`src/rtl/fnd_scan_decoder_if.sv`:
```
// rtl/fnd_scan_decoder_if.sv - display value in, digit enables/segments/busy out
interface fnd_scan_decoder_if;
    logic [13:0] fndData;
    logic [3:0]  fndCom;
    logic [7:0]  fndFont;
    logic        conv_busy;

    modport master (output fndData, input fndCom, input fndFont, input conv_busy);
    modport slave  (input fndData, output fndCom, output fndFont, output conv_busy);
endinterface

```
`src/rtl/fnd_scan_decoder.sv`:
```
// rtl/fnd_scan_decoder.sv - binary-to-BCD double-dabble plus 4-digit 7-seg scanner
// Optional leading-zero blanking: define FND_LEAD_ZERO_BLANK_EN.
module fnd_scan_decoder #(
    parameter int SCAN_DIV = 100_000
) (
    input  logic                clk,
    input  logic                reset,
    fnd_scan_decoder_if.slave   bus
);

    localparam int PW = (SCAN_DIV > 1) ? $clog2(SCAN_DIV) : 1;

    typedef enum logic [1:0] {IDLE, SHIFT, LOAD} state_t;

    state_t        r_state;
    logic [13:0]   r_bin;
    logic [15:0]   r_scratch;
    logic [15:0]   r_bcd;
    logic [3:0]    r_bit_cnt;
    logic          r_busy;

    logic [PW-1:0] r_presc;
    logic [1:0]    r_idx;
    logic [3:0]    r_com;
    logic [7:0]    r_font;

    logic [13:0]   w_sample;
    logic [15:0]   w_adj;
    logic          w_tick;
    logic [3:0]    w_nib;
    logic          w_blank;
    logic [3:0]    w_com;

    assign w_sample = (bus.fndData > 14'd9999) ? 14'd9999 : bus.fndData;

    always_comb begin
        w_adj = r_scratch;
        for (int k = 0; k < 4; k++) begin
            if (r_scratch[4*k +: 4] >= 4'd5)
                w_adj[4*k +: 4] = r_scratch[4*k +: 4] + 4'd3;
        end
    end

    // Conversion FSM: one sample cycle, 14 shift cycles, one load cycle
    always_ff @(posedge clk or negedge reset) begin
        if (!reset) begin
            r_state   <= IDLE;
            r_bin     <= '0;
            r_scratch <= '0;
            r_bcd     <= '0;
            r_bit_cnt <= '0;
            r_busy    <= 1'b0;
        end else begin
            case (r_state)
                IDLE: begin
                    r_bin     <= w_sample;
                    r_scratch <= '0;
                    r_bit_cnt <= '0;
                    r_busy    <= 1'b1;
                    r_state   <= SHIFT;
                end
                SHIFT: begin
                    {r_scratch, r_bin} <= {w_adj, r_bin} << 1;
                    r_bit_cnt          <= r_bit_cnt + 4'd1;
                    if (r_bit_cnt == 4'd13)
                        r_state <= LOAD;
                end
                LOAD: begin
                    r_bcd   <= r_scratch;
                    r_busy  <= 1'b0;
                    r_state <= IDLE;
                end
                default: begin
                    r_busy  <= 1'b0;
                    r_state <= IDLE;
                end
            endcase
        end
    end

    assign w_tick = (r_presc == PW'(SCAN_DIV - 1));

    always_ff @(posedge clk or negedge reset) begin
        if (!reset) begin
            r_presc <= '0;
            r_idx   <= '0;
        end else begin
            r_presc <= w_tick ? '0 : r_presc + 1'b1;
            if (w_tick)
                r_idx <= r_idx + 2'd1;
        end
    end

    always_comb begin
        w_nib = r_bcd[3:0];
        w_com = 4'b1110;
        case (r_idx)
            2'd0: begin w_nib = r_bcd[3:0];   w_com = 4'b1110; end
            2'd1: begin w_nib = r_bcd[7:4];   w_com = 4'b1101; end
            2'd2: begin w_nib = r_bcd[11:8];  w_com = 4'b1011; end
            2'd3: begin w_nib = r_bcd[15:12]; w_com = 4'b0111; end
            default: begin w_nib = r_bcd[3:0]; w_com = 4'b1110; end
        endcase
    end

`ifdef FND_LEAD_ZERO_BLANK_EN
    // A digit blanks only when it and every higher digit are zero; ones never blanks
    always_comb begin
        w_blank = 1'b0;
        case (r_idx)
            2'd3: w_blank = (r_bcd[15:12] == 4'd0);
            2'd2: w_blank = (r_bcd[15:8] == 8'd0);
            2'd1: w_blank = (r_bcd[15:4] == 12'd0);
            default: w_blank = 1'b0;
        endcase
    end
`else
    assign w_blank = 1'b0;
`endif

    function automatic logic [7:0] seg7(input logic [3:0] n);
        case (n)
            4'd0:    seg7 = 8'hC0;
            4'd1:    seg7 = 8'hF9;
            4'd2:    seg7 = 8'hA4;
            4'd3:    seg7 = 8'hB0;
            4'd4:    seg7 = 8'h99;
            4'd5:    seg7 = 8'h92;
            4'd6:    seg7 = 8'h82;
            4'd7:    seg7 = 8'hF8;
            4'd8:    seg7 = 8'h80;
            4'd9:    seg7 = 8'h90;
            default: seg7 = 8'hFF;
        endcase
    endfunction

    always_ff @(posedge clk or negedge reset) begin
        if (!reset) begin
            r_com  <= 4'b1110;
            r_font <= 8'hC0;
        end else begin
            r_com  <= w_com;
            r_font <= w_blank ? 8'hFF : seg7(w_nib);
        end
    end

    assign bus.fndCom    = r_com;
    assign bus.fndFont   = r_font;
    assign bus.conv_busy = r_busy;

endmodule

```
`src/flat_wrapper.sv`:
```
// flat-port wrapper written by rule: the top's interface ports become plain ports
module fnd_scan_decoder_flat 
#(
    parameter int SCAN_DIV = 100_000
)
  (clk, reset, bus_fndData, bus_fndCom, bus_fndFont, bus_conv_busy);
  fnd_scan_decoder_if bus_i ();
  input  logic clk;
  input  logic reset;
  input wire logic [$bits(bus_i.fndData)-1:0] bus_fndData;
  output wire logic [$bits(bus_i.fndCom)-1:0] bus_fndCom;
  output wire logic [$bits(bus_i.fndFont)-1:0] bus_fndFont;
  output wire logic [$bits(bus_i.conv_busy)-1:0] bus_conv_busy;
  assign bus_i.fndData = bus_fndData;
  assign bus_fndCom = bus_i.fndCom;
  assign bus_fndFont = bus_i.fndFont;
  assign bus_conv_busy = bus_i.conv_busy;
  fnd_scan_decoder #(.SCAN_DIV(SCAN_DIV)) u_core (.clk(clk), .reset(reset), .bus(bus_i));
endmodule
```
`config.mk`:
```
export PLATFORM = asap7
export DESIGN_NAME = fnd_scan_decoder_flat
export DESIGN_NICKNAME = d
export VERILOG_FILES = /design/src/rtl/fnd_scan_decoder_if.sv /design/src/rtl/fnd_scan_decoder.sv /design/src/flat_wrapper.sv
export SDC_FILE = /design/constraint.sdc
export NUM_CORES = 1
export LEC_CHECK = 0
export BUFFER_PORTS_ARGS = -buffer_cell BUFx3_ASAP7_75t_R
export CORE_UTILIZATION = 40
export CORNER = TC
export CTS_BUF_LIST = BUFx16f_ASAP7_75t_R
export DETAILED_ROUTE_END_ITERATION = 8
export HOLD_SLACK_MARGIN = 5.0
export PLACE_DENSITY = 0.63
export SETUP_SLACK_MARGIN = 2.0
export SLEW_MARGIN = 10
export SYNTH_ARGS = -nofsm -noshare
export SYNTH_HDL_FRONTEND = slang
export SYNTH_SLANG_ARGS = --single-unit
```
`constraint.sdc`:
```
# times in ps, capacitances in fF
create_clock -name clk -period 510 [get_ports clk]
set_clock_uncertainty 10 [all_clocks]
set_input_delay 51 -clock clk [delete_from_list [all_inputs] [get_ports clk]]
set_output_delay 51 -clock clk [all_outputs]
set_load 2 [all_outputs]
```
`asap7_excerpts/config.mk`:
```
# From asap7/config.mk (excerpt)
# A value set with ?= is a default, which the design's own settings replace.
export DONT_USE_CELLS          = *x1p*_ASAP7* *xp*_ASAP7*
export DONT_USE_CELLS          += SDF* ICG*
export IO_PLACER_H             ?= M4
export IO_PLACER_V             ?= M5
export MIN_ROUTING_LAYER       ?= M2
export MIN_CLK_ROUTING_LAYER   ?= M4
export MAX_ROUTING_LAYER       ?= M7
```
`asap7_excerpts/tech.lef`:
```
# From asap7/lef/asap7_tech_1x_201209.lef (excerpt)
LAYER M1
  TYPE ROUTING ;
  DIRECTION VERTICAL ;
  PITCH 0.036 ;
  WIDTH 0.018 ;
END M1
LAYER M2
  TYPE ROUTING ;
  DIRECTION HORIZONTAL ;
  WIDTH 0.018 ;
  PITCH 0.045 0.036 ;
END M2
LAYER M3
  TYPE ROUTING ;
  DIRECTION VERTICAL ;
  PITCH 0.036 ;
  WIDTH 0.018 ;
END M3
LAYER M4
  TYPE ROUTING ;
  DIRECTION HORIZONTAL ;
  PITCH 0.048 ;
  WIDTH 0.024 ;
END M4
LAYER M5
  TYPE ROUTING ;
  DIRECTION VERTICAL ;
  PITCH 0.048 ;
  WIDTH 0.024 ;
END M5
LAYER M6
  TYPE ROUTING ;
  DIRECTION HORIZONTAL ;
  PITCH 0.064 ;
  WIDTH 0.032 ;
END M6
LAYER M7
  TYPE ROUTING ;
  DIRECTION VERTICAL ;
  PITCH 0.064 ;
  WIDTH 0.032 ;
  TYPE ROUTING ;
  DIRECTION VERTICAL ;
END M7
# From asap7/lef/asap7sc7p5t_28_R_1x_220121a.lef (excerpt)
SITE asap7sc7p5t
  CLASS CORE ;
  SIZE 0.054 BY 0.270 ;
END asap7sc7p5t
```
`asap7_excerpts/setRC.tcl`:
```
# From asap7/setRC.tcl (excerpt)
# kohm/um and fF/um, for estimates until the routed wires are extracted.
set_layer_rc -layer M2 -resistance 4.62311E-02 -capacitance 1.84542E-01
set_layer_rc -layer M3 -resistance 3.63251E-02 -capacitance 1.53955E-01
set_layer_rc -layer M4 -resistance 2.03083E-02 -capacitance 1.89434E-01
set_layer_rc -layer M5 -resistance 1.93005E-02 -capacitance 1.71593E-01
set_layer_rc -layer M6 -resistance 1.18619E-02 -capacitance 1.76146E-01
set_layer_rc -layer M7 -resistance 1.25311E-02 -capacitance 1.47030E-01
set_wire_rc -signal -resistance 3.23151E-02 -capacitance 1.73323E-01
set_wire_rc -clock -resistance 5.13971E-02 -capacitance 1.44549E-01
```
`asap7_excerpts/cells.lib`:
```
/* Excerpt of the cell library that the flow read, with its values unchanged. Cells: for some kinds
   of gate, the type with the most instances after synthesis of run 1. It also covers part of the
   worst setup path after synthesis of run 1. Some of that path's arcs have their delay table, with
   only the index points near the path's slews and loads. Of an arc's conditions, only those that
   set its delay on the path are kept. Further tables are examples, with their first few index
   points only. Units and nominal conditions, the same in each file, are given once. Other cells,
   attributes and tables are omitted. */
/* asap7/lib/NLDM/asap7sc7p5t_AO_RVT_TT_nldm_211120.lib.gz */
library (asap7sc7p5t_AO_RVT_TT_nldm_211120) {
  delay_model : table_lookup;
  capacitive_load_unit (1,ff);
  leakage_power_unit : "1pW";
  time_unit : "1ps";
  voltage_unit : "1V";
  nom_temperature : 25;
  nom_voltage : 0.7;
  operating_conditions (PVT_0P7V_25C) {
    process : 1;
    temperature : 25;
    voltage : 0.7;
  }
  cell (AO21x1_ASAP7_75t_R) {
    area : 0.08748;
    leakage_power () {
      value : 121.333;
    }
    pin (Y) {
      direction : output;
      function : "(A1 * A2) + (B)";
      max_capacitance : 46.08;
    }
    pin (A1) {
      direction : input;
      capacitance : 0.556025;
      rise_capacitance : 0.556025;
      fall_capacitance : 0.547479;
    }
    pin (A2) {
      direction : input;
      capacitance : 0.57002;
      rise_capacitance : 0.57002;
      fall_capacitance : 0.56961;
    }
    pin (B) {
      direction : input;
      capacitance : 0.570737;
      rise_capacitance : 0.56451;
      fall_capacitance : 0.570737;
    }
  }
}
/* asap7/lib/NLDM/asap7sc7p5t_INVBUF_RVT_TT_nldm_220122.lib.gz */
library (asap7sc7p5t_INVBUF_RVT_TT_nldm_211120) {
  cell (INVx1_ASAP7_75t_R) {
    area : 0.04374;
    leakage_power () {
      value : 51.1588;
    }
    pin (Y) {
      direction : output;
      function : "!A";
      max_capacitance : 46.08;
    }
    pin (A) {
      direction : input;
      capacitance : 0.619928;
      rise_capacitance : 0.619928;
      fall_capacitance : 0.619647;
    }
  }
}
/* asap7/lib/NLDM/asap7sc7p5t_OA_RVT_TT_nldm_211120.lib.gz */
library (asap7sc7p5t_OA_RVT_TT_nldm_211120) {
  lu_table_template (delay_template_7x7_x1) {
    variable_1 : input_net_transition;
    variable_2 : total_output_net_capacitance;
  }
  power_lut_template (power_template_7x7_x1) {
    variable_1 : input_transition_time;
    variable_2 : total_output_net_capacitance;
  }
  cell (OA21x2_ASAP7_75t_R) {
    area : 0.10206;
    leakage_power () {
      value : 177.822;
    }
    pin (Y) {
      direction : output;
      function : "(A1 * B) + (A2 * B)";
      max_capacitance : 92.16;
      internal_power () {
        related_pin : "B";
        when : "(!A1 * A2)";
        rise_power (power_template_7x7_x1) {
          index_1 ("5, 10");
          index_2 ("1.44, 2.88, 5.76");
          values ( \
            "0.171632, 0.179926, 0.188341", \
            "0.167973, 0.176017, 0.184647" \
          );
        }
      }
    }
    pin (A1) {
      direction : input;
      capacitance : 0.554684;
      rise_capacitance : 0.547145;
      fall_capacitance : 0.554684;
    }
    pin (A2) {
      direction : input;
      capacitance : 0.584891;
      rise_capacitance : 0.583924;
      fall_capacitance : 0.584891;
    }
    pin (B) {
      direction : input;
      capacitance : 0.572654;
      rise_capacitance : 0.572654;
      fall_capacitance : 0.565111;
    }
  }
  cell (OAI21x1_ASAP7_75t_R) {
    area : 0.11664;
    pin (Y) {
      direction : output;
      function : "(!A1 * !A2) + (!B)";
      max_capacitance : 46.08;
      timing () {
        related_pin : "B";
        timing_sense : negative_unate;
        timing_type : combinational;
        when : "(!A1 * A2)";
        cell_rise (delay_template_7x7_x1) {
          index_1 ("10, 20");
          index_2 ("0.72, 1.44");
          values ( \
            "7.60253, 9.22537", \
            "10.0604, 12.2765" \
          );
        }
      }
    }
    pin (A1) {
      direction : input;
      capacitance : 1.1124;
      rise_capacitance : 1.1124;
      fall_capacitance : 1.09705;
    }
    pin (A2) {
      direction : input;
      capacitance : 0.952497;
      rise_capacitance : 0.952497;
      fall_capacitance : 0.952422;
    }
    pin (B) {
      direction : input;
      capacitance : 1.25069;
      rise_capacitance : 1.24855;
      fall_capacitance : 1.25069;
    }
  }
}
/* asap7/lib/NLDM/asap7sc7p5t_SEQ_RVT_TT_nldm_220123.lib */
library (asap7sc7p5t_SEQ_RVT_TT_nldm_220123) {
  lu_table_template (delay_template_7x7) {
    variable_1 : input_net_transition;
    variable_2 : total_output_net_capacitance;
  }
  power_lut_template (passive_power_template_7x1) {
    variable_1 : input_transition_time;
  }
  cell (DFFASRHQNx1_ASAP7_75t_R) {
    area : 0.37908;
    leakage_power () {
      value : 288.555;
    }
    pin (QN) {
      direction : output;
      function : "IQN";
      max_capacitance : 46.08;
      timing () {
        related_pin : "CLK";
        timing_sense : non_unate;
        timing_type : rising_edge;
        cell_fall (delay_template_7x7) {
          index_1 ("5, 10, 20");
          index_2 ("2.88, 5.76");
          values ( \
            "67.2161, 80.6453", \
            "68.9454, 82.3745", \
            "72.3062, 85.7377" \
          );
        }
      }
    }
    pin (CLK) {
      direction : input;
      capacitance : 0.462899;
      rise_capacitance : 0.462899;
      fall_capacitance : 0.461096;
      internal_power () {
        when : "(!D * !RESETN * !SETN * !QN)";
        rise_power (passive_power_template_7x1) {
          index_1 ("5, 10");
          values ( \
            "0.267014, 0.264108" \
          );
        }
      }
    }
    pin (D) {
      direction : input;
      capacitance : 0.561679;
      rise_capacitance : 0.561679;
      fall_capacitance : 0.558755;
    }
    pin (RESETN) {
      direction : input;
      capacitance : 0.73979;
      rise_capacitance : 0.73979;
      fall_capacitance : 0.737324;
    }
    pin (SETN) {
      direction : input;
      capacitance : 1.07945;
      rise_capacitance : 1.07724;
      fall_capacitance : 1.07945;
    }
    ff (IQN,IQNN) {
      clear : "!SETN";
      clocked_on : "CLK";
      next_state : "!D";
      preset : "!RESETN";
    }
  }
}
/* asap7/lib/NLDM/asap7sc7p5t_SIMPLE_RVT_TT_nldm_211120.lib.gz */
library (asap7sc7p5t_SIMPLE_RVT_TT_nldm_211120) {
  lu_table_template (delay_template_7x7_x1) {
    variable_1 : input_net_transition;
    variable_2 : total_output_net_capacitance;
  }
  cell (NAND2x1_ASAP7_75t_R) {
    area : 0.08748;
    leakage_power () {
      value : 91.2355;
    }
    pin (Y) {
      direction : output;
      function : "(!A) + (!B)";
      max_capacitance : 46.08;
    }
    pin (A) {
      direction : input;
      capacitance : 0.990183;
      rise_capacitance : 0.990183;
      fall_capacitance : 0.953971;
    }
    pin (B) {
      direction : input;
      capacitance : 0.990331;
      rise_capacitance : 0.988843;
      fall_capacitance : 0.990331;
    }
  }
  cell (OR3x1_ASAP7_75t_R) {
    area : 0.08748;
    pin (Y) {
      direction : output;
      function : "(A) + (B) + (C)";
      max_capacitance : 46.08;
      timing () {
        related_pin : "C";
        timing_sense : positive_unate;
        timing_type : combinational;
        cell_fall (delay_template_7x7_x1) {
          index_1 ("20, 40");
          index_2 ("0.72, 1.44");
          values ( \
            "31.1625, 34.7543", \
            "34.8504, 38.4776" \
          );
        }
      }
    }
    pin (A) {
      direction : input;
      capacitance : 0.591509;
      rise_capacitance : 0.591509;
      fall_capacitance : 0.589412;
    }
    pin (B) {
      direction : input;
      capacitance : 0.553062;
      rise_capacitance : 0.541743;
      fall_capacitance : 0.553062;
    }
    pin (C) {
      direction : input;
      capacitance : 0.553348;
      rise_capacitance : 0.540973;
      fall_capacitance : 0.553348;
    }
  }
  cell (OR4x1_ASAP7_75t_R) {
    area : 0.10206;
    pin (Y) {
      direction : output;
      function : "(A) + (B) + (C) + (D)";
      max_capacitance : 46.08;
      timing () {
        related_pin : "C";
        timing_sense : positive_unate;
        timing_type : combinational;
        cell_fall (delay_template_7x7_x1) {
          index_1 ("20, 40, 80");
          index_2 ("1.44, 2.88");
          values ( \
            "43.1296, 49.7185", \
            "46.9748, 53.553", \
            "53.1594, 59.9944" \
          );
        }
      }
    }
    pin (A) {
      direction : input;
      capacitance : 0.596175;
      rise_capacitance : 0.596175;
      fall_capacitance : 0.592498;
    }
    pin (B) {
      direction : input;
      capacitance : 0.551855;
      rise_capacitance : 0.541074;
      fall_capacitance : 0.551855;
    }
    pin (C) {
      direction : input;
      capacitance : 0.547777;
      rise_capacitance : 0.537029;
      fall_capacitance : 0.547777;
    }
    pin (D) {
      direction : input;
      capacitance : 0.567232;
      rise_capacitance : 0.554792;
      fall_capacitance : 0.567232;
    }
  }
}
```
* Yosys cells after proc, flatten, opt, wreduce, memory -nomap -nowiden *
Memory sizes are Yosys's and may differ from the RTL's. A register that Yosys moved wholly into a read port is not among the register bits.
Cells that the tools add are included.

storage, ports and cells
  bits in registers = 84
  ROM bits = 112
  memories = 1

memories
  name             depth  width  read ports  clocked after memory_dff  write ports  line                     text
  (no name shown)  16     7      1           1                         0            fnd_scan_decoder.sv:122  case (n)

operators by class
  $add $sub $neg = 7
  $lt $le $gt $ge = 5
  eq/ne operators = 8
  muxes and demuxes = 14
  reductions and logical operators = 4

operator list
  kind                     number
  $pmux W16 S2             1
  $pmux W4 S4              2
  $pmux W14 S2             1
  $add A17 B1 Y17 const B  1
  $eq A17 B17 Y1 const B   1
  $mux W17                 1
  $ge A4 B3 Y1 const B     4
  $gt A14 B14 Y1 const B   1
  $mux W14                 1
  $add A4 B2 Y4 const B    3
  $mux W4                  3
  $pmux W4 S2              1
  $eq A2 B2 Y1 const B     3
  $add A4 B1 Y4 const B    1
  $eq A2 B1 Y1 const B     2
  $eq A4 B4 Y1 const B     1
  $logic_not A2 Y1         2
  $pmux W2 S2              1
  $add A3 B2 Y3 const B    1
  $mux W3                  1
  $add A2 B1 Y2 const B    1
  $mux W2                  1
  $ne A2 B1 Y1 const B     1
  $pmux W1 S2              1
  other kinds (2)          2

* Depth between registers and ports, before layout *
Gate-level depths: netlist of run 1.

  depth after elaboration = 3
  depth in mapped cells = 7
  mapped depth without buffers = 5

* Least setup slack after synthesis of run 1 *
No wires, ideal clock.

  kind = register -> register
  from = reg u_core.r_presc[0]
  to = reg u_core.r_presc[16]
  library setup time = 28.0 ps
  data arrival time = 293.5 ps
  setup slack = 178.5 ps
  stages on the path, launching flop included = 6
  path buffers = 0
  cells stage by stage = DFFASRHQNx1 OR5x1 OR5x1 OR4x1 OR3x1 OAI21x1

on the way
  word-level cells in the longest chain between the ends = 2

ends and longest elaborated chain
  item                                                      line                                            text
  start, declared                                           fnd_scan_decoder.sv:22                          logic [PW-1:0] r_presc;
  start signal, assigned                                    fnd_scan_decoder.sv:88                          r_presc <= w_tick ? '0 : r_presc + 1'b1;
  $add A17 B1 Y17 / $eq A17 B17 Y1 (equally long branches)  fnd_scan_decoder.sv:88, fnd_scan_decoder.sv:81
  $mux W17 (*)                                              fnd_scan_decoder.sv:88

Every way passes the cells marked *; elsewhere a longest branch is shown, timed or not.
A chain may end at the register's enable or synchronous reset.

* Final worst setup path of run 1 *
  from = reg u_core.r_state[0]
  to = reg u_core.r_scratch[3]

on the way
  word-level cells in the longest chain between the ends = 2

ends and longest elaborated chain
  item                                                       line                    text
  start, declared                                            fnd_scan_decoder.sv:15  state_t r_state;
  start signal, assigned                                     fnd_scan_decoder.sv:47  r_state <= IDLE;
  start signal, assigned                                     fnd_scan_decoder.sv:60  r_state <= SHIFT;
  start signal, assigned                                     fnd_scan_decoder.sv:66  r_state <= LOAD;
  $eq A2 B1 Y1 / $logic_not A2 Y1 (equally long branches)    fnd_scan_decoder.sv:54  case (r_state)
  $pmux W16 S2 / $reduce_bool A2 Y1 (equally long branches)  --
  end signal, assigned                                       fnd_scan_decoder.sv:63  {r_scratch, r_bin} <= {w_adj, r_bin} << 1;
  end, declared                                              fnd_scan_decoder.sv:17  logic [15:0] r_scratch;

Several ways; a longest one is shown, not always the timed one.

* The excerpt's cells in the synthesized netlist of run 1 *
instances and area
  library cell                   number  area of all instances (µm²)
  DFFASRHQNx1                    83      31.464
  INVx1                          61      2.668
  OA21x2                         44      4.491
  NAND2x1                        32      2.799
  AO21x1                         27      2.362
  OR3x1                          19      1.662
  OAI21x1                        15      1.750
  OR4x1                          10      1.021
  types not in the excerpt (20)  129     13.953
  total                          420     62.169

* Worst setup path after synthesis of run 1, arc by arc *
No wires, ideal clock.

launch
  kind = register -> register
  clock arrival at the launching flip-flop = 0.0 ps

arcs
  library cell  pins       transitions   slew at the input (ps)  load capacitance (fF)  arc delay (ps)
  DFFASRHQNx1   CLK to QN  rise to fall  0.0                     3.53                   68.5
  OR5x1         E to Y     fall to fall  42.3                    2.57                   62.2
  OR5x1         E to Y     fall to fall  29.4                    4.26                   67.4
  OR4x1         C to Y     fall to fall  40.5                    2.47                   51.8
  OR3x1         C to Y     fall to fall  26.2                    1.25                   35.0
  OAI21x1       B to Y     fall to rise  16.1                    0.56                   8.7

end of the path
  data arrival time = 293.5 ps
  data required time = 472.0 ps
  setup slack = 178.5 ps

==> results summary, run 1 <==
The quantity of I/O buffers inserted on ports is 27. The floorplan die area is 209 µm². At the end of the flow the core is filled with cells to 48.0%. In the post-synthesis netlist, the biggest area contributors are DFFASRHQNx1_ASAP7_75t_R (51%), OA21x2_ASAP7_75t_R (7.2%), NAND2x1_ASAP7_75t_R (4.5%). The total number of H-tree levels is 3. The destination of the critical timing path is u_core.r_scratch[3].

The simple-gate area share of the yosys netlist came out at 15.1%. For this run, the number of Yosys warnings is 1. The combined area of the multi-input logic cells came out at 26.0 µm². The measured slew at the worst slew-check pin came out at 228 ps. The antenna violation net count after detailed routing came out at 0.

After layout, the design draws a total of 0.506 mW. The worst register-to-register path ends at u_core.r_scratch[3]. Compared with the post-synthesis result, the final layout area differs by 16.6%.

The shortest clock period the worst path allows after layout came out at 358 ps. The number of hold violations in the final report came out at 0. The number of top-level design ports is 29.

In this run, post-CTS repair resized a total of 0 instances. The initial utilization of the core area, before any placement, comes to between 40 and 50%. The number of diodes added for antenna fixing is 0. The chip width came out at 14.5 µm. The floorplan step defined a core boundary enclosing approximately 150 µm². The largest total area in the synthesized netlist belongs to DFFASRHQNx1_ASAP7_75t_R. The number of global-route vias before repair came out at roughly 3.7k. The share of the Yosys chip area taken by registers is 50.6%. The final-stage net count is about 530. After the first detailed-routing iteration, the DRC count stood at 108.

Tracing the worst setup path back leads to its startpoint at u_core.r_state[0]. The worst-case register-to-register setup slack came out at 152 ps. The congestion estimate from routability-driven global placement came to 0.527. Counting instances in the post-synthesis netlist gives the leading cell types as DFFASRHQNx1_ASAP7_75t_R (83), INVx1_ASAP7_75t_R (61), OA21x2_ASAP7_75t_R (44).

Setup repair after global routing left no endpoint under its margin. The depth of the most critical reg-to-reg path is 5. The data arrival time of the worst path came out at between 300 and 400 ps. The capturing element type of the critical path is a flop. For this run, the top clock speed supported by timing is 2800 MHz. The min-delay analysis places its worst path in the category input pin to async pin. The count of distinct cell types in the synthesized netlist is 28. Buffers inserted to repair hold after CTS numbered 0.

The fraction of synthesis flops using an asynchronous set or reset pin came out at between 90% and 100%. The number of max-slew violations in the final report came out at 0. The final critical-path setup slack is ~150 ps. In the final layout, the share of cells above drive strength 1 is 24.9%. The number of buffers on the longest clock path is 2. The first detailed-routing pass ran for 3 iterations.

The total number of vias came out at between 3k and 4k. The required time of the worst setup path is around 520 ps. After filler insertion, the fill cell instance count of the layout stands at 712.

For this run, the total global-route usage over all layers was measured as 6.16%. The kind of launch point of the worst setup path is a flop. In this run the critical register-to-register path is launched from u_core.r_state[0].

The setup TNS is 0 ps. TritonCTS built the clock tree. The share of the synthesized area in the top cell type is about half. The area of the mapped netlist came out at 62.2 µm².

For the worst-skew pair, the clock arrives at the later sink with an insertion delay of 48 ps. The peak supply drop came out at 0.00236 V. The die is around 14 µm tall. The pre-CTS setup slack came out at 152 ps. The run finished with clean final reports.

The mean routed wirelength per cell is approximately 1.6 µm. CTS placed an instance of BUFx16f_ASAP7_75t_R at the clock tree root. Dividing total power by cell area gives a power density of approximately 7000 mW/mm².

The tree built by TritonCTS fans out to 83 sinks. The tool flagged a number of max-cap violations equal to 0. The synthesized netlist cell count is 420.

By area, the combinational part of the netlist is dominated by compound AO/OA/AOI/OAI gates. Global routing finished with a remaining overflow of 0. Summing all flip-flop and latch instances after layout gives 31.5 µm². After detailed routing, the number of remaining DRC violations is 0. In this run the tightest slew margin relative to its limit is 28.8%. Row generation in the floorplan step produced 45 rows. The biggest fanout along the worst timing path came out at 26.

The first global-routing pass estimated ~1700 µm of wire. Entering global routing, the biggest net connects 50 pins. The xor/xnor share of the synthesized area is 3.64%. The total setup buffers inserted after CTS came out at 0. The critical path in this run is classified as flop to flop. The leakage power summed over all cells is 53.0 nW. The number of synthesized register bits came out at between 80 and 90. The wire length reported by the detailed router is 1000 µm.

The adder-cell share of the synthesized area is 0%. The most common flop cell mapped by yosys is DFFASRHQNx1_ASAP7_75t_R. The average instance in the mapped netlist occupies ~0.15 µm².

The CTS buffer count came out at 9. The share of the clock period used by the worst path came out at about 70%. The clock transition time at the flip-flop clock pins of the worst setup and hold paths came out at between 10 and 15 ps. After detailed routing, the number of vias per cell comes to 6.42.

The compound-cell area share of the yosys netlist is 23.1%. Setup violations remaining at the end of the flow were counted as 0. The HPWL reported at the end of detailed placement is ~690 µm. DFFASRHQNx1_ASAP7_75t_R is the most common cell in the netlist.
stage by stage:
step	hold slack, ps	instance area [µm²]	cells
after floorplan	14.3	65.8	503
after global placement	46.0	69.2	597
after detailed placement	46.7	69.2	597
after CTS	18.5	72.5	612
after global routing	20.7	72.5	612
final	17.8	72.5	612
power breakdown:
part           switching [mW]  internal (mW)  total, mW
Clock                  0.0797          0.125      0.204
Sequential             0.0119          0.175      0.187
Combinational          0.0550         0.0595      0.114
worst max-delay path: stages (launching register included):
cell	delay [ps]
DFFASRHQNx1_ASAP7_75t_R	54
BUFx3_ASAP7_75t_R	40
INVx1_ASAP7_75t_R	81
NAND2x1_ASAP7_75t_R	83
OR3x1_ASAP7_75t_R	49
OAI21x1_ASAP7_75t_R	9
cells in the final DEF (no fill, tap or decap), types with 3 or more instances in the layout:
master	Yosys	layout
OR3x1_ASAP7_75t_R	19	19
AO22x1_ASAP7_75t_R	6	6
OA21x2_ASAP7_75t_R	44	44
OR4x1_ASAP7_75t_R	10	10
NOR2x1_ASAP7_75t_R	9	9
INVx2_ASAP7_75t_R	0	3
BUFx3_ASAP7_75t_R	0	31
XOR2x2_ASAP7_75t_R	3	3
AND2x2_ASAP7_75t_R	3	3
NAND2x1_ASAP7_75t_R	32	32
AND3x1_ASAP7_75t_R	14	14
OA211x2_ASAP7_75t_R	11	11
AO32x1_ASAP7_75t_R	3	3
AOI21x1_ASAP7_75t_R	13	13
BUFx16f_ASAP7_75t_R	0	9
XNOR2x2_ASAP7_75t_R	10	10
OAI22x1_ASAP7_75t_R	8	8
DFFASRHQNx1_ASAP7_75t_R	83	83
AO21x1_ASAP7_75t_R	27	27
INVx1_ASAP7_75t_R	61	61
OR2x2_ASAP7_75t_R	10	10
OAI21x1_ASAP7_75t_R	15	15
TIEHIx1_ASAP7_75t_R	1	84
area by class of cell:
class                           count  area share [%]
Multi-Input combinational cell    248            35.9
Clock buffer                        9            3.98
Timing Repair Buffer               31            3.74
Inverter                           61            3.68
Tap cell                           90            3.62
Clock inverter                      6           0.563
Sequential cell                    83            43.4
Tie cell                           84            5.07
sequential cells by signal (all words and copies together) (netlist names):
signal	count
u_core.r_idx	2
u_core.bus.fndCom	4
u_core.bus.conv_busy	1
u_core.r_scratch	16
u_core.r_bcd	16
u_core.bus.fndFont	7
u_core.r_presc	17
u_core.r_bit_cnt	4
u_core.r_state	2
u_core.r_bin	14
cell families (layout without fill, tap and decap cells):
group / after synthesis / count (layout)
flops: 83 / 83
other cells: 1 / 84
simple gates: 103 / 103
buf+inv: 88 / 107
compound gates: 131 / 131
xor+xnor: 14 / 14
worst min-delay path by stage:
stage / from / endpoint
finish: reset / u_core.bus.fndFont[1]
global route: reset / u_core.bus.fndFont[2]
CTS: reset / u_core.bus.fndFont[2]
detailed placement: u_core.r_bin[13] / u_core.r_bin[13]
global placement: u_core.r_bin[13] / u_core.r_bin[13]
floorplan: reset / u_core.bus.fndCom[1]
metal layers:
metal | up-vias | wire length (µm) | global-route usage, %
M6 | 0 | 0 | 0
M7 | - | 0 | 0
M4 | 19 | 73 | 1.75
M5 | 0 | 24 | 2.00
M1 | 1515 | - | -
M3 | 170 | 493 | 12.2
M2 | 2228 | 409 | 14.2
Note: power is estimated with default switching activity, not from simulation.
==> run 2: changes to the inputs <==
--- a/config.mk
+++ b/config.mk
@@ -11,7 +11,7 @@
 export CTS_BUF_LIST = BUFx16f_ASAP7_75t_R
 export DETAILED_ROUTE_END_ITERATION = 8
 export HOLD_SLACK_MARGIN = 5.0
-export PLACE_DENSITY = 0.63
+export PLACE_DENSITY = 0.66
 export SETUP_SLACK_MARGIN = 2.0
 export SLEW_MARGIN = 10
 export SYNTH_ARGS = -nofsm -noshare
==> constraint.sdc (replaced) <==
# times in ps, capacitances in fF
create_clock -name clk -period 320 [get_ports clk]
set_clock_uncertainty 10 [all_clocks]
set_input_delay 32 -clock clk [delete_from_list [all_inputs] [get_ports clk]]
set_output_delay 32 -clock clk [all_outputs]
set_load 2 [all_outputs]
==> results summary, run 2 (same netlist as run 1, synthesis figures left out) <==
The first element of the critical path is u_core.r_presc[3]. The antenna violation net count after detailed routing is 0. The peak supply drop is 0.00379 V. Global routing used 6.07% of the available tracks across all layers. The cell type group with the largest total delay on the critical path is simple AND/OR/NAND/NOR gates. The critical path's largest stage delay is 66 ps.

The clock root buffer master is BUFx16f_ASAP7_75t_R. The clock transition time at the flip-flop clock pins of the worst setup and hold paths is 11 ps. The total number of H-tree levels is 3.

The total setup buffers inserted after CTS came out at 0. The flip-flop count of the largest register after layout came out at 17. The library cell used most frequently in the layout, excluding fill and tap cells, is TIEHIx1_ASAP7_75t_R. The setup TNS is 0 ps. The growth of design area from synthesis to finish came out at 18.8%. The wire length reported by the detailed router came out at 975 µm.

TritonCTS built the clock tree. On the critical path, the stage with the largest delay is an instance of DFFASRHQNx1_ASAP7_75t_R. The HPWL after detailed placement is 708 µm.

The measured slew at the worst slew-check pin came out at 149 ps. The number of hold buffers added after cts came out at 1. The die extent in y came out at 14.5 µm. The number of buffers on the longest clock path came out at 2. The worst register-to-register path has a depth of 6. Setup repair after global routing left no endpoint under its margin.

The path category of the worst min-delay check is input pin to flop. STA classifies the critical path startpoint as a flop. The quantity of I/O buffers inserted on ports came out at 27. The latest clock arrival within the worst-skew pair came out at 48 ps.

The largest net degree at the start of global routing is 48. The CTS buffer count came out at 9. The number of placement rows is 45. The number of max-slew violations in the final report is 0. Max-cap violations in this run came to 0. The top layer used by detailed routing is M5. The starting density of the core came out at between 40 and 50%. The residual overflow from global routing is 0.

OpenSTA, run right after detailed placement, puts the worst setup slack at around 29 ps. Routability-driven placement finished with a final weighted congestion of 0.548. The power density over the cells is roughly 11,000 mW/mm². STA classifies the critical path endpoint as a flop. The floorplan die area is 209 µm².

At the worst endpoint, the arrival time is 308 ps. In this run the static leakage power is 56.0 nW. The number of global-route vias before repair came out at 3,730. The worst register-to-register path begins at u_core.r_presc[3]. The worst path needs 290 ps of the cycle, external delays included. The worst setup path is of the flop to flop kind.

The number of gates resized after CTS was 0. The number of top-level design ports came out at 29. The number of hold violations in the final report is 0. The endpoint of the worst register-to-register path is u_core.r_presc[10].

The number of antenna diodes in the final layout is 0. The global-route wire length before repair came out at 1670 µm. The biggest fanout along the worst timing path is 4.

The area of the placeable core is 151 µm². For this run, the post-layout net count is about 550. The worst-case register-to-register setup slack came out at 30 ps. The critical path ends at u_core.r_presc[10]. The DRC violation total after the first TritonRoute iteration came out at 84. Dividing the detail-routed wire length by the instance count gives 1.56 µm. The clock sink count is 83. In the layout the commonest cells are TIEHIx1_ASAP7_75t_R (84), DFFASRHQNx1_ASAP7_75t_R (83), INVx1_ASAP7_75t_R (62).

The total of fill cells in the finished design came out at 750. The combined area of the multi-input logic cells is ~26 µm². The most numerous cell type found on the critical path is OR5x1_ASAP7_75t_R. Setup violations remaining at the end of the flow were counted as 0. The final critical-path setup slack came out at a little under 30 ps.

The critical path depth came out at 6. The required time of the worst setup path is 337 ps. The run finished with clean final reports. In the final layout, the registers with the most flip-flops are u_core.r_presc (17), u_core.r_bcd (16), u_core.r_scratch (16). Together, buffers and inverters on the worst path number 1. For this run, design rule violations remaining after detail routing come to 0. The total number of vias came out at 3,963. The highest clock rate came out at 3440 MHz. The M4 layer wire length in the routed design came out at 74 µm. The routed length on M3 came out at 502 µm. The worst slew margin relative to its limit is a little over half. The average vias per placed instance came out at 6.32.

The final cell utilization of the core is between 40% and 50%. The critical path goes through OR5x1 -> OR5x1 -> BUFx3 -> OR2x2 -> NAND2x1 -> AND3x1. The detailed router put a total of 382 µm of wire on M2.

The pre-antenna-repair detailed-routing pass consisted of 4 iterations. The share of the clock period used by the worst path is between 90% and 100%. In the final layout, flip-flops and latches occupy 31.5 µm². The register ranked first by flip-flop count is u_core.r_presc. The post-route netlist has between 20% and 30% of its cells at a drive strength greater than 1.

The chip width is 14.5 µm.
-- run 2: metrics by stage --
stage | cell area, µm² | cells | hold slack [ps] | power [mW]
6_report | 73.8 | 627 | 9.01 | 0.804
5_1_grt | 73.8 | 627 | 8.81 | 0.833
4_1_cts | 73.8 | 627 | 6.55 | 0.811
3_5_place_dp | 70.4 | 610 | 46.5 | 0.486
3_3_place_gp | 70.4 | 610 | 46.2 | 0.483
2_1_floorplan | 65.8 | 503 | -4.67 | 0.446
-- run 2: layer usage --
metal  vias up  track usage [%]
M1        1544                -
M2        2247             13.3
M3         156             12.3
M4          16             2.60
M5           0             1.47
M6           0                0
M7           -                0
-- run 2: layout make-up --
class	instances	area share, %
Multi-Input combinational cell	248	35.2
Tie cell	84	4.98
Clock inverter	7	0.612
Inverter	61	3.61
Clock buffer	9	3.91
Sequential cell	83	42.6
Timing Repair Buffer	45	5.47
Tap cell	90	3.55
-- run 2: how the worst min path moves through the flow --
stage | slack (ps) | start | depth (start not counted) | to
floorplan | -5 | reset | 0 | u_core.bus.fndCom[1]
global placement | 46 | u_core.r_bin[13] | 1 | u_core.r_bin[13]
detailed placement | 46 | u_core.r_bin[13] | 1 | u_core.r_bin[13]
CTS | 7 | bus_fndData[7] | 4 | u_core.r_bin[7]
global route | 9 | bus_fndData[5] | 4 | u_core.r_bin[5]
finish | 9 | bus_fndData[7] | 4 | u_core.r_bin[7]
-- run 2: worst register-to-register path, delay by kind of cell, from the launching register on --
kind,cells,stage delay [ps]
buffers and inverters,1,28
DFF,1,66
and+or+nand+nor,5,167
-- run 2: where the power goes --
group	total [mW]	internal (mW)	switching, mW
logic	0.182	0.0953	0.0872
registers	0.298	0.279	0.0190
clock network	0.323	0.199	0.124
total	0.804	0.573	0.231
==> run 3: changes to the inputs <==
--- a/config.mk
+++ b/config.mk
@@ -6,12 +6,13 @@
 export NUM_CORES = 1
 export LEC_CHECK = 0
 export BUFFER_PORTS_ARGS = -buffer_cell BUFx3_ASAP7_75t_R
+export CORE_MARGIN = 2.5
 export CORE_UTILIZATION = 40
 export CORNER = TC
 export CTS_BUF_LIST = BUFx16f_ASAP7_75t_R
 export DETAILED_ROUTE_END_ITERATION = 8
 export HOLD_SLACK_MARGIN = 5.0
-export PLACE_DENSITY = 0.66
+export PLACE_DENSITY = 0.63
 export SETUP_SLACK_MARGIN = 2.0
 export SLEW_MARGIN = 10
 export SYNTH_ARGS = -nofsm -noshare
==> constraint.sdc (replaced) <==
# times in ps, capacitances in fF
create_clock -name clk -period 364 [get_ports clk]
set_clock_uncertainty 10 [all_clocks]
set_input_delay 36.4 -clock clk [delete_from_list [all_inputs] [get_ports clk]]
set_output_delay 36.4 -clock clk [all_outputs]
set_load 2 [all_outputs]
==> results summary, run 3 (same netlist as run 1, synthesis figures left out) <==
After clock tree synthesis, the flow added hold-fix buffers numbering 1. The total number of vias is 4,000. Buffers placed on the I/O ports in this run total 27. Summed over all layers, the routed wires come to 1080 µm. The number of diodes added for antenna fixing is 0.

The average vias per placed instance is 6.44. In this run the worst path has a maximum fanout of 5. The combined area of the multi-input logic cells came out at 26.0 µm². The clock root buffer master is BUFx16f_ASAP7_75t_R. The largest net degree at the start of global routing came out at 47. The die extent in y came out at 17.5 µm. The tightest min-delay check is of the input pin to async pin type. The shortest clock period the worst path allows after layout is 326 ps. Clock tree synthesis found a total of 83 sinks.

The count of TritonRoute iterations in the first routing pass came out at 4. The chip width is around 17 µm. Measured against its own limit, the worst slew margin works out to 50.7%. The number of gates resized after cts came out at 0. The leakage power summed over all cells came out at 54.5 nW. The starting density of the core is 41.2%. The final cell area excluding filler cells came out at ~73 µm². Setup repair after global routing left no endpoint under its margin. The floorplan die area is 305 µm². The number of buffers on the longest clock path is 2. The final weighted congestion in routability-driven placement is 0.527. STA puts the critical path data required time at 380 ps. The register with the most flip-flops in the layout has 17 of them. The number of global-route vias before repair came out at about 3.7k. CTS built an H-tree with a depth of 3. The total of fill cells in the finished design came out at 746. The depth of the most critical reg-to-reg path came out at 6. The clock tree from TritonCTS is done. The final-stage net count is 542.

The kind of launch point of the worst setup path is a flop. The worst setup path is captured at a flop. In this run the count of I/O pins placed on the die edge is 29. The register cell area after layout came out at 31.5 µm².

The area of the placeable core is 151 µm². The CTS buffer count came out at 9. The HPWL reported at the end of detailed placement is 770 µm. The number of hold violations in the final report came out at 0. The number of placement rows is 45.

Setup violations remaining at the end of the flow were counted as 0. The power density over the cells came out at 9670 mW/mm². The final worst hold slack is 12.5 ps. Data on the critical path arrives at its endpoint at 342 ps. u_core.r_presc holds more flip-flops than any other register. The growth of design area from synthesis to finish came out at 17.7%. The mean routed wirelength per cell came out at 1.74 µm. The peak supply drop is just under 0.003 V. The setup TNS is 0 ps. After detailed placement, the total cell area comes to 69.8 µm². Timing would allow up to 3070 MHz. At the later pin of the worst-skew pair, clock insertion delay measures 47 ps. The combined global-route utilization of all metal layers came out at 4.45%.

The antenna violation net count after detailed routing is 0. The share of the clock period used by the worst path is approximately nine tenths. The max-capacitance violation count is 0. Post-CTS timing repair inserted 0 buffers for setup. Leaving out fill and tap cells, the most frequent cells in the layout are TIEHIx1_ASAP7_75t_R (84), DFFASRHQNx1_ASAP7_75t_R (83), INVx1_ASAP7_75t_R (64). Clock-pin slew was measured on the worst setup and hold paths at 11 ps. The residual overflow from global routing came out at 0.

The layout cell share with drive strength beyond 1 is 25.6%. The number of max-slew violations in the final report came to 0. The DRC violation total after the first TritonRoute iteration came out at ~110. The most common cell after layout, fill and taps aside is TIEHIx1_ASAP7_75t_R. The category of the critical setup timing path is flop to flop.

The residual DRC count came out at 0. The first global-routing pass estimated between 1500 and 2000 µm of wire. The measured slew at the worst slew-check pin came out at 158 ps. The largest registers in the layout are u_core.r_presc (17), u_core.r_bcd (16), u_core.r_scratch (16).

The flow ran to the end, and the final reports show no timing, DRC or antenna violations.
run 3: cell count changes in the layout (fill, tap and decap cells not counted), sizes merged:
cell / delta
BUF: -6
run 3: area by class of cell:
type                    count  area share (%)
repair buffers             39            4.72
clock inverters             7           0.518
tie cells                  84            5.02
well taps                  90            3.59
clock buffers               9            3.95
multi-input cells         248            35.6
flip-flops and latches     83            43.0
inverters                  61            3.65
run 3: metrics by stage:
stage	power (mW)	utilization, %	setup slack (ps)	std cells
6_report	0.708	48.5	38.5	621
5_1_grt	0.732	48.5	32.1	621
4_1_cts	0.713	48.5	38.6	621
3_5_place_dp	0.430	46.3	37.6	604
3_3_place_gp	0.427	46.3	42.1	604
2_1_floorplan	0.392	-	32.5	503
run 3: power breakdown:
| group | switching, mW | total, mW | internal (mW) |
|---|---|---|---|
| Clock | 0.110 | 0.283 | 0.174 |
| Sequential | 0.0170 | 0.262 | 0.245 |
| Combinational | 0.0786 | 0.162 | 0.0838 |
| Total | 0.205 | 0.708 | 0.502 |
run 3: worst paths after layout:
path,end,start,slack (ps)
worst min register to register,u_core.r_bin[6],u_core.r_bin[6],47
worst min-delay path,u_core.bus.fndFont[1],reset,12
worst max register to register,u_core.r_presc[12],u_core.r_presc[1],38
worst max-delay path,u_core.r_presc[12],u_core.r_presc[1],38
min in group clk,u_core.r_bin[7],bus_fndData[7],13
max in group asynchronous,u_core.r_bin[10],reset,235
run 3: critical path, cell delays in order, from the launching register on:
cell and delay [ps]:
DFFASRHQNx1_ASAP7_75t_R 72, OR5x1_ASAP7_75t_R 64, OR5x1_ASAP7_75t_R 55, BUFx3_ASAP7_75t_R 26
OR3x1_ASAP7_75t_R 36, OR2x2_ASAP7_75t_R 28, XNOR2x1_ASAP7_75t_R 12
run 3: per-layer routing:
metal	vias to the layer above	track usage, %	wire, µm
M7	-	0	0
M6	0	0	2
M5	2	1.52	26
M4	23	1.52	74
M3	156	8.38	519
M2	2286	10.3	459
M1	1533	-	-
